**src/rtl/fft_stream_ctrl.sv**
```systemverilog
// ---------------------------------------------------------------------------
// fft_stream_ctrl
//
// Sequencing controller for a single-path (SDF) streaming FFT datapath.
// Tracks the sample slot (point index k, channel ch) of an interleaved
// multi-channel stream. It accepts samples with a valid/ready handshake and
// stalls completely when no sample is offered. A stop request takes effect at
// the next frame boundary and is followed by a fixed-length drain phase. The
// drain phase keeps k/ch running so that the SDF delay lines empty out.
//
// Slot register semantics: k_q/ch_q hold the slot most recently accepted (or
// drained). The slot being accepted in the current cycle is therefore the
// successor of k_q/ch_q, except in IDLE, where the first accept is always
// slot (0,0). All switch/twiddle decodes come from the registered k_q. They
// line up with the sample one register stage into the datapath.
//
// State table:
//   state   | meaning
//   --------+-----------------------------------------------------------
//   S_IDLE  | no stream; k = all ones, ch = 0; first accept starts a frame
//   S_RUN   | streaming; every accept advances the slot, no accept = hold
//   S_FLUSH | draining; slot advances every cycle, din_ready low
//
// Ports:
//   clk        clock
//   rst        asynchronous, active-high reset
//   din_valid  input sample valid
//   din_ready  controller accepts a sample this cycle (low only in FLUSH)
//   stop       end stream at next frame boundary (latched until honoured)
//   inv        inverse-FFT mode, sampled on the first slot of each frame
//   swro       reorder-switch control, one bit per stage
//   swpe       butterfly pair-element select
//   twid_idx   twiddle ROM index for stages 1..STAGES-1 (entry s-1)
//   ch         channel of the registered slot; 0 outside RUN
//   sof        first slot of a frame accepted this cycle
//   eof        last slot of a frame accepted this cycle
//   busy       controller is not idle
//   inv_act    mode latched for the current frame
// ---------------------------------------------------------------------------
module fft_stream_ctrl #(
  parameter int FFT_SIZE     = 16,
  parameter int NUM_CH       = 1,
  parameter int FLUSH_CYCLES = 2 * FFT_SIZE
) (
  input  logic                                                clk,
  input  logic                                                rst,
  input  logic                                                din_valid,
  output logic                                                din_ready,
  input  logic                                                stop,
  input  logic                                                inv,
  output logic [$clog2(FFT_SIZE)-1:0]                         swro,
  output logic                                                swpe,
  output logic [$clog2(FFT_SIZE)-2:0][$clog2(FFT_SIZE)-2:0]   twid_idx,
  output logic [((NUM_CH > 1) ? $clog2(NUM_CH) : 1)-1:0]      ch,
  output logic                                                sof,
  output logic                                                eof,
  output logic                                                busy,
  output logic                                                inv_act
);

  localparam int STAGES = $clog2(FFT_SIZE);
  localparam int KW     = STAGES;
  localparam int PW     = STAGES - 1;
  localparam int CW     = (NUM_CH > 1) ? $clog2(NUM_CH) : 1;
  localparam int FCW    = (FLUSH_CYCLES > 1) ? $clog2(FLUSH_CYCLES) : 1;

  localparam logic [KW-1:0]  K_LAST    = KW'(FFT_SIZE - 1);
  localparam logic [CW-1:0]  CH_LAST   = CW'(NUM_CH - 1);
  localparam logic [FCW-1:0] FCNT_LAST = FCW'(FLUSH_CYCLES - 1);

  typedef enum logic [1:0] {
    S_IDLE  = 2'd0,
    S_RUN   = 2'd1,
    S_FLUSH = 2'd2
  } state_t;

  state_t          state_q, state_d;
  logic [KW-1:0]   k_q, k_d;
  logic [CW-1:0]   ch_q, ch_d;
  logic            stop_pend_q, stop_pend_d;
  logic            inv_act_q, inv_act_d;
  logic [FCW-1:0]  flush_cnt_q, flush_cnt_d;

  logic            accept;
  logic            ch_last;
  logic [KW-1:0]   nxt_k;
  logic [CW-1:0]   nxt_ch;
  logic [KW-1:0]   slot_k;
  logic [CW-1:0]   slot_ch;
  logic [PW-1:0]   p;

  // Slot successor: channels rotate fastest, k steps when the last channel
  // wraps. With a single channel ch_q is always 0 == CH_LAST, so k steps on
  // every advance.
  assign ch_last = (ch_q == CH_LAST);
  assign nxt_k   = ch_last ? k_q + 1'b1 : k_q;
  assign nxt_ch  = ch_last ? '0 : ch_q + 1'b1;

  // Slot taken by a sample accepted this cycle.
  assign slot_k  = (state_q == S_IDLE) ? '0 : nxt_k;
  assign slot_ch = (state_q == S_IDLE) ? '0 : nxt_ch;

  assign din_ready = (state_q != S_FLUSH);
  assign accept    = din_valid & din_ready;

  assign sof = accept & (slot_k == '0) & (slot_ch == '0);
  assign eof = accept & (slot_k == K_LAST) & (slot_ch == CH_LAST);

  assign busy    = (state_q != S_IDLE);
  assign inv_act = inv_act_q;
  assign ch      = (state_q == S_RUN) ? ch_q : '0;

  // Datapath decodes, zero latency from k_q.
  assign swpe = k_q[0];
  assign p    = k_q[STAGES-1:1];

  for (genvar i = 0; i < STAGES; i++) begin : g_swro
    assign swro[i] = ~k_q[STAGES-1-i] | k_q[0];
  end

  // Stage s steps through the twiddles 2^(s-1) times faster than stage 1.
  // Inverse mode conjugates the twiddle, i.e. negates the index mod 2^PW.
  for (genvar s = 1; s < STAGES; s++) begin : g_twid
    logic [PW-1:0] base;
    assign base          = p << (s - 1);
    assign twid_idx[s-1] = inv_act_q ? (PW'(0) - base) : base;
  end

  always_comb begin
    state_d     = state_q;
    k_d         = k_q;
    ch_d        = ch_q;
    stop_pend_d = stop_pend_q;
    inv_act_d   = inv_act_q;
    flush_cnt_d = flush_cnt_q;

    case (state_q)
      S_IDLE: begin
        if (accept) begin
          state_d     = S_RUN;
          k_d         = '0;
          ch_d        = '0;
          inv_act_d   = inv;
          // A stop arriving with the very first sample still lets that
          // frame complete.
          stop_pend_d = stop;
        end
      end

      S_RUN: begin
        if (accept) begin
          k_d  = nxt_k;
          ch_d = nxt_ch;
          if (sof) begin
            inv_act_d = inv;
          end
        end
        if (eof && (stop_pend_q || stop)) begin
          state_d     = S_FLUSH;
          stop_pend_d = 1'b0;
          flush_cnt_d = '0;
        end else if (stop) begin
          stop_pend_d = 1'b1;
        end
      end

      S_FLUSH: begin
        if (flush_cnt_q == FCNT_LAST) begin
          state_d     = S_IDLE;
          k_d         = '1;
          ch_d        = '0;
          stop_pend_d = 1'b0;
          flush_cnt_d = '0;
        end else begin
          k_d         = nxt_k;
          ch_d        = nxt_ch;
          flush_cnt_d = flush_cnt_q + 1'b1;
        end
      end

      default: begin
        state_d = S_IDLE;
      end
    endcase
  end

  always_ff @(posedge clk or posedge rst) begin
    if (rst) begin
      state_q     <= S_IDLE;
      k_q         <= '1;
      ch_q        <= '0;
      stop_pend_q <= 1'b0;
      inv_act_q   <= 1'b0;
      flush_cnt_q <= '0;
    end else begin
      state_q     <= state_d;
      k_q         <= k_d;
      ch_q        <= ch_d;
      stop_pend_q <= stop_pend_d;
      inv_act_q   <= inv_act_d;
      flush_cnt_q <= flush_cnt_d;
    end
  end

endmodule

```
**config.mk**
```make
export PLATFORM = ihp-sg13g2
export DESIGN_NAME = fft_stream_ctrl
export DESIGN_NICKNAME = d
export VERILOG_FILES = /design/src/rtl/fft_stream_ctrl.sv
export SDC_FILE = /design/constraint.sdc
export NUM_CORES = 1
export LEC_CHECK = 0
export ABC_AREA = 0
export BUFFER_PORTS_ARGS = -buffer_cell sg13g2_buf_2
export CORE_AREA = 20 20 83 86
export CTS_CLUSTER_DIAMETER = 30
export DETAILED_ROUTE_END_ITERATION = 10
export DIE_AREA = 0 0 103 106
export PLACE_DENSITY_LB_ADDON = 0.2
export SYNTH_ARGS = -nofsm -noshare
export SYNTH_HDL_FRONTEND = slang
export SYNTH_SLANG_ARGS = --single-unit
```
**constraint.sdc**
```tcl
create_clock -name clk -period 1.1 [get_ports clk]
set_input_delay 0.055 -clock clk [delete_from_list [all_inputs] [get_ports clk]]
set_output_delay 0.055 -clock clk [all_outputs]
set_load 0.02 [all_outputs]
```
# Yosys cells after proc, flatten, opt, wreduce, memory -nomap -nowiden
# Cells that the tools add are included.
# classes
add_sub_neg	6
n_eq_ne	11
muxes	32
bitwise_logic	12
n_reduce_logical	13
# ops
operator	n
two-way mux 4 bit	5
two-way mux 1 bit	13
one-hot mux 4 bit (3 select lines)	1
two-way mux 5 bit	2
!= test 2 bit, second input constant	5
one-hot mux 5 bit (2 select lines)	1
two-way mux 3 bit	3
subtractor 1 x 3 -> 3 bit, first input constant	3
AND reduction 4 bit	2
two-way mux 2 bit	3
one-hot mux 1 bit (3 select lines)	2
one-hot mux 2 bit (3 select lines)	1
AND reduction 3 bit	2
nonzero test 2 bit	3
adder 5 x 1 -> 5 bit, second input constant	1
bitwise AND 1 bit	5
== test 5 bit, second input constant	1
adder 4 x 1 -> 4 bit, second input constant	1
== test 4 bit, second input constant	1
zero test 4 bit	1
inverter 1 bit	4
!= test 3 x 2 -> 1 bit, second input constant	1
bitwise OR 1 bit	3
nonzero test 3 bit	1
other kinds (9)	9
# word_totals
reg_bits	14
input_bits	5
out_inout_bits	20
word_cells	80

# Depth between registers and ports, before layout
# Gate-level depths: netlist of the first run.
# depth
depth_word	9
mapped_depth	6
ltp_nobuf	5

# Worst setup path after synthesis of the first run
# OpenSTA, ideal clock, no wires.
# synth_path
kind	reg2reg
startpoint	register k_q[2]
endpoint	register stop_pend_q
setup_time_ps	131
t_arrival_ps	923
t_required_ps	969
setup_slack_ps	46
stages_incl_launch_ff	5
path_buffers	0
cell_sequence	dfrbpq_1 > nand2b_1 > nor3_1 > or3_1 > a22oi_1
# synth_via
elab_chain_cells	9
word_cells_on_any_way	11
cone_classes	add/sub (1); eq/ne (2); mux (4); bitwise (2); reduce/logical (2)
# synth_rtl
item	line	rtl
start: declaration	78	logic [KW-1:0] k_q, k_d;
start signal: assignment	197	k_q <= k_d;
adder 4 x 1 -> 4 bit	96	assign nxt_k = ch_last ? k_q + 1'b1 : k_q;
two-way mux 4 bit *	96	
two-way mux 4 bit *	100	assign slot_k = (state_q == S_IDLE) ? '0 : nxt_k;
== test 4 bit *	107	assign eof = accept & (slot_k == K_LAST) & (slot_ch == CH_LAST);
bitwise AND 1 bit * (2 in a row)	107	
via eof	56	output logic eof,
logical AND 1 bit *	158	if (eof && (stop_pend_q || stop)) begin
!= test 3 x 2 -> 1 bit (no line) / two-way mux 1 bit (equally long branches)	-	
AND reduction 4 bit (no line) / one-hot mux 1 bit (3 select lines) (equally long branches)	-	
end signal: assignment	199	stop_pend_q <= stop_pend_d;
end: declaration	80	logic stop_pend_q, stop_pend_d;
# The timed path passes the listed nets; every way through them passes the cells marked *.
# A chain may end at the register's enable or synchronous reset.

# Final worst setup path of the first run
# layout_path
startpoint	register state_q[0]
endpoint	output port sof
# layout_via
elab_chain_cells	5
word_cells_on_any_way	9
cone_classes	eq/ne (1); mux (2); bitwise (4); reduce/logical (2)
# layout_rtl
item	line	rtl
start: declaration	77	state_t state_q, state_d;
start signal: assignment	196	state_q <= state_d;
zero test 2 bit	100, 101	
two-way mux 4 bit	100	
zero test 4 bit	106	assign sof = accept & (slot_k == '0) & (slot_ch == '0);
bitwise AND 1 bit	106	
bitwise AND 1 bit *	106	
end: declaration	55	output logic sof,
# Every way passes the cells marked *; elsewhere a longest branch is shown, timed or not.

==> qor.txt, run 1 <==
Post-route DRC = 0
Diode count = 0
Crit. End Element = output pin
Leading post-synthesis cells by cell area = dfrbpq_1 39%, a21oi_1 6.1%, o21ai_1 5.6%
Largest net degree at the start of global routing = 9
Fin. max-slew vios = 0
CTS buffer count = 3
Placed wire-length estimate = 2690 um
CP arrival = 0.93 ns
RSZ-0062 raised after global routing = no
Detailed Route Iter0 Violations = 31
Critical path class = flip-flop to output pin
Hold path cells = 2
Die X-Extent = 103 um
Vias/cell = 5.824
Starting density of the core = 43.27%
VDD IR max = 8425 uV
Slew @ Worst Pin = 0.1626 ns
Fmax = 1.012 GHz
CTS root buf = buf_2
Hold wc startpoint = inv
Core ar. = 0.003774 mm2
Clock slew at reported path FFs = 0.07 ns
Startpoint types = flip-flop
Area share of the largest cell type after synthesis = 39.00%
Routed via count = 827
Worst Reg-to-Reg Cells = 4
Avg Cell Area, Syn = 13.72 um2
Final worst path period share = 89.85%
Number of global-route vias before repair = 804
CTS max path bufs = 2
Fin Setup TNS = 0 ns
Sequential area share after synthesis = 39.00%
Max-fanout violation count = 0
Skew-Pair Late Insertion Delay = 0.17 ns
Worst Clk Skew = 0.001627 ns
Post-route ant nets = 0
Num Clock Sinks = 13
Drt pass-1 iters = 4
Rel. slew slack = 93.51%
Placer Congestion = 0.4850
Hold EP = inv_act
Number of well taps = 0
Critical Path RT = 1.04 ns
Place WS = 0.1310 ns
HP Class = input pin to flip-flop
Most frequent cells after synthesis = 13 x dfrbpq_1, 12 x buf_1, 11 x a21oi_1, 11 x nor2_1, 10 x o21ai_1
First-pass GRT wire length = 5220 um
PortBufs = 19
Setup Fix Bufs, Post-CTS = 0
Setup WS post-layout = 0.1116 ns
# fillers = 242
Leading area contributor after synthesis = dfrbpq_1
Cell with the most instances after synthesis = dfrbpq_1
Reg2reg end = state_q[1]
Synth cell types = 28
Synthesized instance count = 119
I/O pin count = 25
Die height = 106 um
Routed wire length = 3285 um
Period minus WS final = 0.9884 ns
Nets = 148
Final hold violations = 0
GRT Residual Overflow = 0
Yosys warnings = 1
Num rows = 16
DR WL/cell = 23.13 um
H-tree levels = 1
Leakage power = 0.1274 uW
Initial antenna violation count = 0
Status = complete, no violations
Total global-route track usage = 4.402%
Reg2reg setup slack = 0.12 ns
Fraction of layout cells with a size suffix above 1 = 19.72%
DIE AREA = 0.01092 mm2
Hold Slack = 0.06718 ns
Mapped Area = 0.001633 mm2
Post-synth top flop = dfrbpq_1
Crit Reg-Reg Startpoint = k_q[0]
Pwr Density = 1156 mW/mm2
CP max FO = 7
Max cap viols = 0
Synthesized flop and latch total = 13
Setup-failing EPs final = 0
Area grow syn2layout = 11.33%
CTS tree = built
cell usage in the layout (no fill, tap or decap), drive strengths merged:
cell type and instances:
xnor2 3, nor2 12, nor2b 1, a21oi 11, buf 33, and3 2
dfrbpq 13, or2 4, nor3 3, tielo 4, or3 2, a221oi 2
and2 3, nand3b 1, inv 10, tiehi 1, nand2b 6, nand3 6
a21o 3, nand4 1, xor2 2, mux2 1, nand2 5, a22oi 2
o21ai 10, or4 1
what timing repair did:
item,CTS,global route
hold buffers,0,0
endpoints found under the setup margin,0,1
resized for setup,0,3
logic make-up (layout without fill, tap and decap cells):
group	count (synthesis)	count (layout)	synth area share, %
DFF	13	13	39.00
xor gates and xnor gates	5	5	4.445
buffers and inverters	23	43	11.22
AOI/OAI and AO/OA	28	28	17.11
other	2	5	0.8889
and+or+nand+nor	47	47	26.22
muxes	1	1	1.111
sequential cells by signal, indices dropped and copies added (netlist names):
register,cells
stop_pend_q,1
state_q,2
flush_cnt_q,5
inv_act,1
k_q,4
layer usage:
layer | vias up | global-route usage (%) | wire (um)
Metal5 | - | 0 | 0
Metal4 | 0 | 0 | 54
Metal3 | 16 | 6.912 | 1478
Metal2 | 372 | 11.36 | 1752
Metal1 | 439 | - | -
worst max-delay path: stages (launching register included):
cell and delay (ns):
dfrbpq_1 0.25, buf_2 0.14, inv_1 0.07, or2_1 0.12, a21oi_1 0.07, buf_2 0.11
layout make-up:
| type | instances | area [um2] | share of cell area (%) |
|---|---|---|---|
| clock inverter | 1 | 5.443 | 0.2994 |
| clock buffer | 3 | 27.22 | 1.497 |
| inverter | 9 | 48.99 | 2.695 |
| sequential | 13 | 638.7 | 35.13 |
| timing repair buffer | 30 | 255.8 | 14.07 |
| tie | 5 | 36.29 | 1.996 |
| multi-input combinational | 81 | 805.6 | 44.31 |
how the worst max path moves through the flow:
stage | start | endpoint | slack, ns | depth (start not counted)
finish | state_q[0] | sof | 0.11 | 5
global route | k_q[1] | sof | 0.02 | 5
CTS | k_q[2] | sof | 0.01 | 5
detailed placement | k_q[2] | state_q[1] | 0.13 | 4
global placement | k_q[2] | state_q[1] | 0.16 | 4
floorplan | k_q[2] | stop_pend_q | 0.05 | 4
power breakdown:
group	switching [uW]	internal [uW]
clock	96.8	57.6
sequential	161	903
combinational	503	380
through the flow:
step	utilization [%]	cell area, um2	power (uW)	cells
after floorplan	-	1655	1674	122
after global placement	47.02	1774	1933	138
after detailed placement	47.02	1774	1950	138
after CTS	47.88	1807	2107	142
after global routing	48.17	1818	2235	142
final	48.17	1818	2102	142
(Power assumes the default switching activity.)
==> run 2: changes to the inputs <==
--- a/config.mk
+++ b/config.mk
@@ -12,6 +12,7 @@
 export DETAILED_ROUTE_END_ITERATION = 10
 export DIE_AREA = 0 0 103 106
 export PLACE_DENSITY_LB_ADDON = 0.2
+export RECOVER_POWER = 50
 export SYNTH_ARGS = -nofsm -noshare
 export SYNTH_HDL_FRONTEND = slang
 export SYNTH_SLANG_ARGS = --single-unit
==> constraint.sdc (replaced) <==
create_clock -name clk -period 1 [get_ports clk]
set_input_delay 0.05 -clock clk [delete_from_list [all_inputs] [get_ports clk]]
set_output_delay 0.05 -clock clk [all_outputs]
set_load 0.05 [all_outputs]
==> run 2 against run 1 <==
Net effect: total power rose by 31%; final area rose by 6.7%; sequential cell count did not move; first-iteration DRC count rose by 110%; die area unchanged; wire length is 6.9% higher; combinational power is 65% higher; setup slack lost 0.080 ns; critical path type is now flip-flop to flip-flop; critical endpoint is now state_q[1].
==> qor.txt, run 2 (same netlist as run 1, synthesis figures left out) <==
HP Class = input pin to flip-flop
DIE AREA = 0.01092 mm2
Diode count = 0
Hold path cells = 2
Placed wire-length estimate = 2717 um
Vias/cell = 5.828
Most frequent cells in the layout = 25 x buf_2, 16 x buf_1, 10 x o21ai_1, 10 x nor2_1, 9 x a21oi_1
Pwr Density = 1419 mW/mm2
CTS tree = built
Initial antenna violation count = 0
RSZ-0062 raised after global routing = yes
Die height = 106 um
Period minus WS final = 0.9682 ns
# fillers = 226
Placer Congestion = 0.4791
Fmax = 1.033 GHz
CTS buffer count = 3
CTS max path bufs = 2
Num Clock Sinks = 13
Final hold violations = 0
Crit. End Element = flip-flop
Worst Clk Skew = 0.001687 ns
Fraction of layout cells with a size suffix above 1 = 27.15%
# hold bufs at CTS = 0
VDD IR max = 8411 uV
Post-route ant nets = 0
Worst path slowest cell = or4_1
Final worst path period share = 96.82%
CP peak stage delay = 0.24 ns
Biggest register = flush_cnt_q
Crit Reg-Reg Startpoint = k_q[1]
Rel. slew slack = 90.93%
DR WL/cell = 23.26 um
Final Cell Area = 0.001940 mm2
Critical path class = flip-flop to flip-flop
Hold EP = inv_act
Setup-failing EPs final = 0
Final Total Pwr = 2752 uW
Fin. max-slew vios = 0
Starting density of the core = 43.27%
Total global-route track usage = 4.807%
Number of global-route vias before repair = 925
Startpoint types = flip-flop
H-tree levels = 1
Largest net degree at the start of global routing = 9
Post-route DRC = 0
PortBufs = 19
Max FFs per register = 5
Leakage power = 0.1243 uW
Top Registers = flush_cnt_q: 5 flops, k_q: 4 flops, state_q: 2 flops
CTS root buf = buf_2
Worst Reg-to-Reg Cells = 5
Most common cell after layout, fill and taps aside = buf_2
Reg2reg setup slack = 0.03 ns
CP cell instances = buf_1 -> or2_1 -> or4_1 -> nor2_2 -> a21o_1
Detailed Route Iter0 Violations = 64
Max-fanout violation count = 0
Nets = 157
Area grow syn2layout = 18.78%
Critical Path RT = 1.07 ns
Routed wire length = 3513 um
Slew @ Worst Pin = 0.2273 ns
Reg2reg end = state_q[1]
GRT Residual Overflow = 0
First-pass GRT wire length = 5731 um
Number of well taps = 0
Core ar. = 0.003774 mm2
CP max FO = 5
Status = complete, no violations
Die X-Extent = 103 um
Routed via count = 880
Placed Instance Area = 0.001845 mm2
Max cap viols = 0
Hold wc startpoint = inv
Clock slew at reported path FFs = 0.08 ns
Drt pass-1 iters = 4
Skew-Pair Late Insertion Delay = 0.18 ns
I/O pin count = 25
CP arrival = 1.04 ns
Num rows = 16
==> run 2: area by class of cell <==
| cell class | instances | area, um2 | area share, % |
|---|---|---|---|
| Tie cell | 5 | 36.29 | 1.871 |
| Clock buffer | 3 | 27.22 | 1.403 |
| Inverter | 9 | 52.62 | 2.713 |
| Sequential cell | 13 | 645.9 | 33.30 |
| Timing Repair Buffer | 39 | 339.3 | 17.49 |
| Clock inverter | 1 | 5.443 | 0.2806 |
| Multi-Input combinational cell | 81 | 832.8 | 42.94 |
==> run 2: timing repair <==
item | in CTS | in global routing
setup buffers | 3 | 1
cloned | 0 | 0
resized for setup | 6 | 8
endpoints found under the hold margin | 0 | 0
pin swaps | 0 | 6
setup endpoints to repair | 1 | 11
==> run 2: worst max path at each step <==
stage	startpoint	to	slack, ns	cells past startpoint
detailed placement	k_q[1]	flush_cnt_q[3]	0.1	4
floorplan	k_q[2]	stop_pend_q	-0.24	4
global placement	state_q[1]	k_q[2]	0.1	5
finish	k_q[1]	state_q[1]	0.03	5
global route	k_q[1]	sof	-0.02	5
CTS	k_q[1]	state_q[1]	0.02	5
==> run 2: power breakdown <==
group / switching [uW] / internal (uW)
registers: 111 / 1000
clock network: 117 / 63.7
logic: 959 / 499
total: 1190 / 1570
==> run 2: critical path, delay by kind of cell (launching register included) <==
family	cells	cell delay, ns
simple gates	3	0.47
flops	1	0.22
buf+inv	1	0.09
compound gates	1	0.08
==> run 2: routing by layer <==
metal | GRT usage [%] | wire length, um | share of wire (%) | vias up
Metal1 | - | - | - | 464
Metal2 | 12.51 | 1932 | 55 | 397
Metal3 | 7.472 | 1494 | 43 | 19
Metal4 | 0 | 86 | 2.4 | 0
Metal5 | 0 | 0 | 0 | -
==> run 2: stage by stage <==
stage	setup TNS, ns	std cells	utilization, %	hold slack (ns)	setup WS [ns]
floorplan	-0.4906	122	-	0.1811	-0.2410
global placement	0	143	48.89	0.2482	0.09767
detailed placement	0	143	48.89	0.2453	0.09617
CTS	0	150	51.15	0.04405	0.01558
global route	-0.06914	151	51.39	0.03819	-0.01951
finish	0	151	51.39	0.05358	0.03176
==> run 3: changes to the inputs <==
--- a/config.mk
+++ b/config.mk
@@ -7,10 +7,12 @@
 export LEC_CHECK = 0
 export ABC_AREA = 0
 export BUFFER_PORTS_ARGS = -buffer_cell sg13g2_buf_2
-export CORE_AREA = 20 20 83 86
+export CELL_PAD_IN_SITES_DETAIL_PLACEMENT = 0
+export CELL_PAD_IN_SITES_GLOBAL_PLACEMENT = 1
+export CORE_MARGIN = 20
+export CORE_UTILIZATION = 40
 export CTS_CLUSTER_DIAMETER = 30
 export DETAILED_ROUTE_END_ITERATION = 10
-export DIE_AREA = 0 0 103 106
 export PLACE_DENSITY_LB_ADDON = 0.2
 export RECOVER_POWER = 50
 export SYNTH_ARGS = -nofsm -noshare
==> run 3 against run 2 <==
Net effect: clock power shrank 6%; critical path depth is the same; critical path type is now flip-flop to output pin; sequential power is essentially flat; largest cell class unchanged; maximum frequency grew 1.4%; worst hold slack gained 0.014 ns.
==> qor.txt, run 3 (same netlist as run 1, synthesis figures left out) <==
Routed via count = 857
Slew @ Worst Pin = 0.2350 ns
Num Clock Sinks = 13
PortBufs = 19
Die X-Extent = 103.9 um
CTS tree = built
CP max FO = 7
I/O pin count = 25
Startpoint types = flip-flop
Fmax = 1.047 GHz
Footprint of the multi-input gates = 821.9 um2
Sequential cell area = 645.9 um2
Skew-Pair Late Insertion Delay = 0.17 ns
HP Class = input pin to flip-flop
Final Cell Area = 0.001931 mm2
Max-fanout violation count = 0
Die height = 103.9 um
Most frequent cells in the layout = 22 x buf_2, 17 x buf_1, 10 x o21ai_1, 10 x nor2_1, 10 x a21oi_1
Top Registers = flush_cnt_q: 5 flops, k_q: 4 flops, state_q: 2 flops
Diode count = 0
Final Total Pwr = 2722 uW
VDD IR max = 8060 uV
Routed wire length = 3325 um
CP arrival = 0.91 ns
Vias/cell = 5.713
DIE AREA = 0.01079 mm2
Number of global-route vias before repair = 882
Max cap viols = 0
Core ar. = 0.003832 mm2
Final hold violations = 0
# fillers = 239
Period minus WS final = 0.9551 ns
Rel. slew slack = 90.63%
CTS buffer count = 3
Number of well taps = 0
Largest net degree at the start of global routing = 9
Clock slew at reported path FFs = 0.07 ns
# hold bufs at CTS = 0
Max FFs per register = 5
Critical path class = flip-flop to output pin
RSZ-0062 raised after global routing = yes
CTS root buf = buf_2
Placed wire-length estimate = 2729 um
H-tree levels = 1
Drt pass-1 iters = 4
Post-route DRC = 0
Post-route ant nets = 0
Fin. max-slew vios = 0
Starting density of the core = 42.61%
Num rows = 16
Critical Path RT = 0.95 ns
GRT Residual Overflow = 0
Area grow syn2layout = 18.22%
CTS max path bufs = 2
DR WL/cell = 22.17 um
Initial antenna violation count = 0
Status = complete, no violations
Total global-route track usage = 4.498%
Placer Congestion = 0.4979
First-pass GRT wire length = 5349 um
Most common cell after layout, fill and taps aside = buf_2
Leakage power = 0.1268 uW
Setup-failing EPs final = 0
Crit. End Element = output pin
Biggest register = flush_cnt_q
Worst Clk Skew = 0.006897 ns
Placed Instance Area = 0.001827 mm2
Fraction of layout cells with a size suffix above 1 = 24.00%
Nets = 156
Detailed Route Iter0 Violations = 43
Pwr Density = 1410 mW/mm2
Final worst path period share = 95.51%
## run 3: worst paths after layout
| kind | slack, ns | startpoint | cells past startpoint | to |
|---|---|---|---|---|
| worst max-delay path | 0.04 | k_q[2] | 5 | sof |
| worst min-delay path | 0.07 | inv | 2 | inv_act |
| worst max register to register | 0.08 | state_q[0] | 4 | state_q[1] |
| worst min register to register | 0.35 | inv_act | 1 | inv_act |
| max in group asynchronous | 0.49 | rst | 3 | flush_cnt_q[3] |
| min in group asynchronous | 0.20 | rst | 2 | k_q[1] |
## run 3: per-stage QoR
stage / utilization (%) / hold WS [ns] / TNS [ns] / instances / setup slack (ns)
floorplan: - / 0.1811 / -0.4906 / 122 / -0.2410
global placement: 47.68 / 0.2462 / 0 / 143 / 0.1286
detailed placement: 47.68 / 0.2474 / 0 / 143 / 0.09762
CTS: 49.29 / 0.06442 / 0 / 147 / 0.01135
global route: 50.38 / 0.05376 / -0.01816 / 150 / -0.01816
finish: 50.38 / 0.06770 / 0 / 150 / 0.04486
## run 3: worst max-delay path, cell delays in order, from the launching register on
cell and delay, ns:
dfrbpq_2 0.23, nor3_2 0.11, nand2b_1 0.09, or2_1 0.12, a21oi_2 0.08, buf_8 0.10
## run 3: repair_timing
item	in CTS	in global routing
resized for setup	5	7
pin swaps	0	2
setup buffers	0	3
endpoints found under the setup margin	1	3
## run 3: where the power goes
| group | internal (uW) | switching, uW | total (uW) |
|---|---|---|---|
| Sequential | 1010 | 126 | 1130 |
| Combinational | 486 | 933 | 1420 |
| Clock | 63.4 | 106 | 169 |
## run 3: area by class of cell
cell class | instances | area share, %
timing repair buffer | 38 | 17.76
clock buffer | 3 | 1.410
multi-input combinational | 81 | 42.58
inverter | 9 | 2.632
sequential | 13 | 33.46
tie | 5 | 1.880
clock inverter | 1 | 0.2820
## run 3: layer usage
metal	GRT usage, %	vias to the layer above	wire, um
Metal3	6.963	10	1441
Metal5	0	-	0
Metal2	11.66	388	1856
Metal1	-	459	-
Metal4	0	0	27
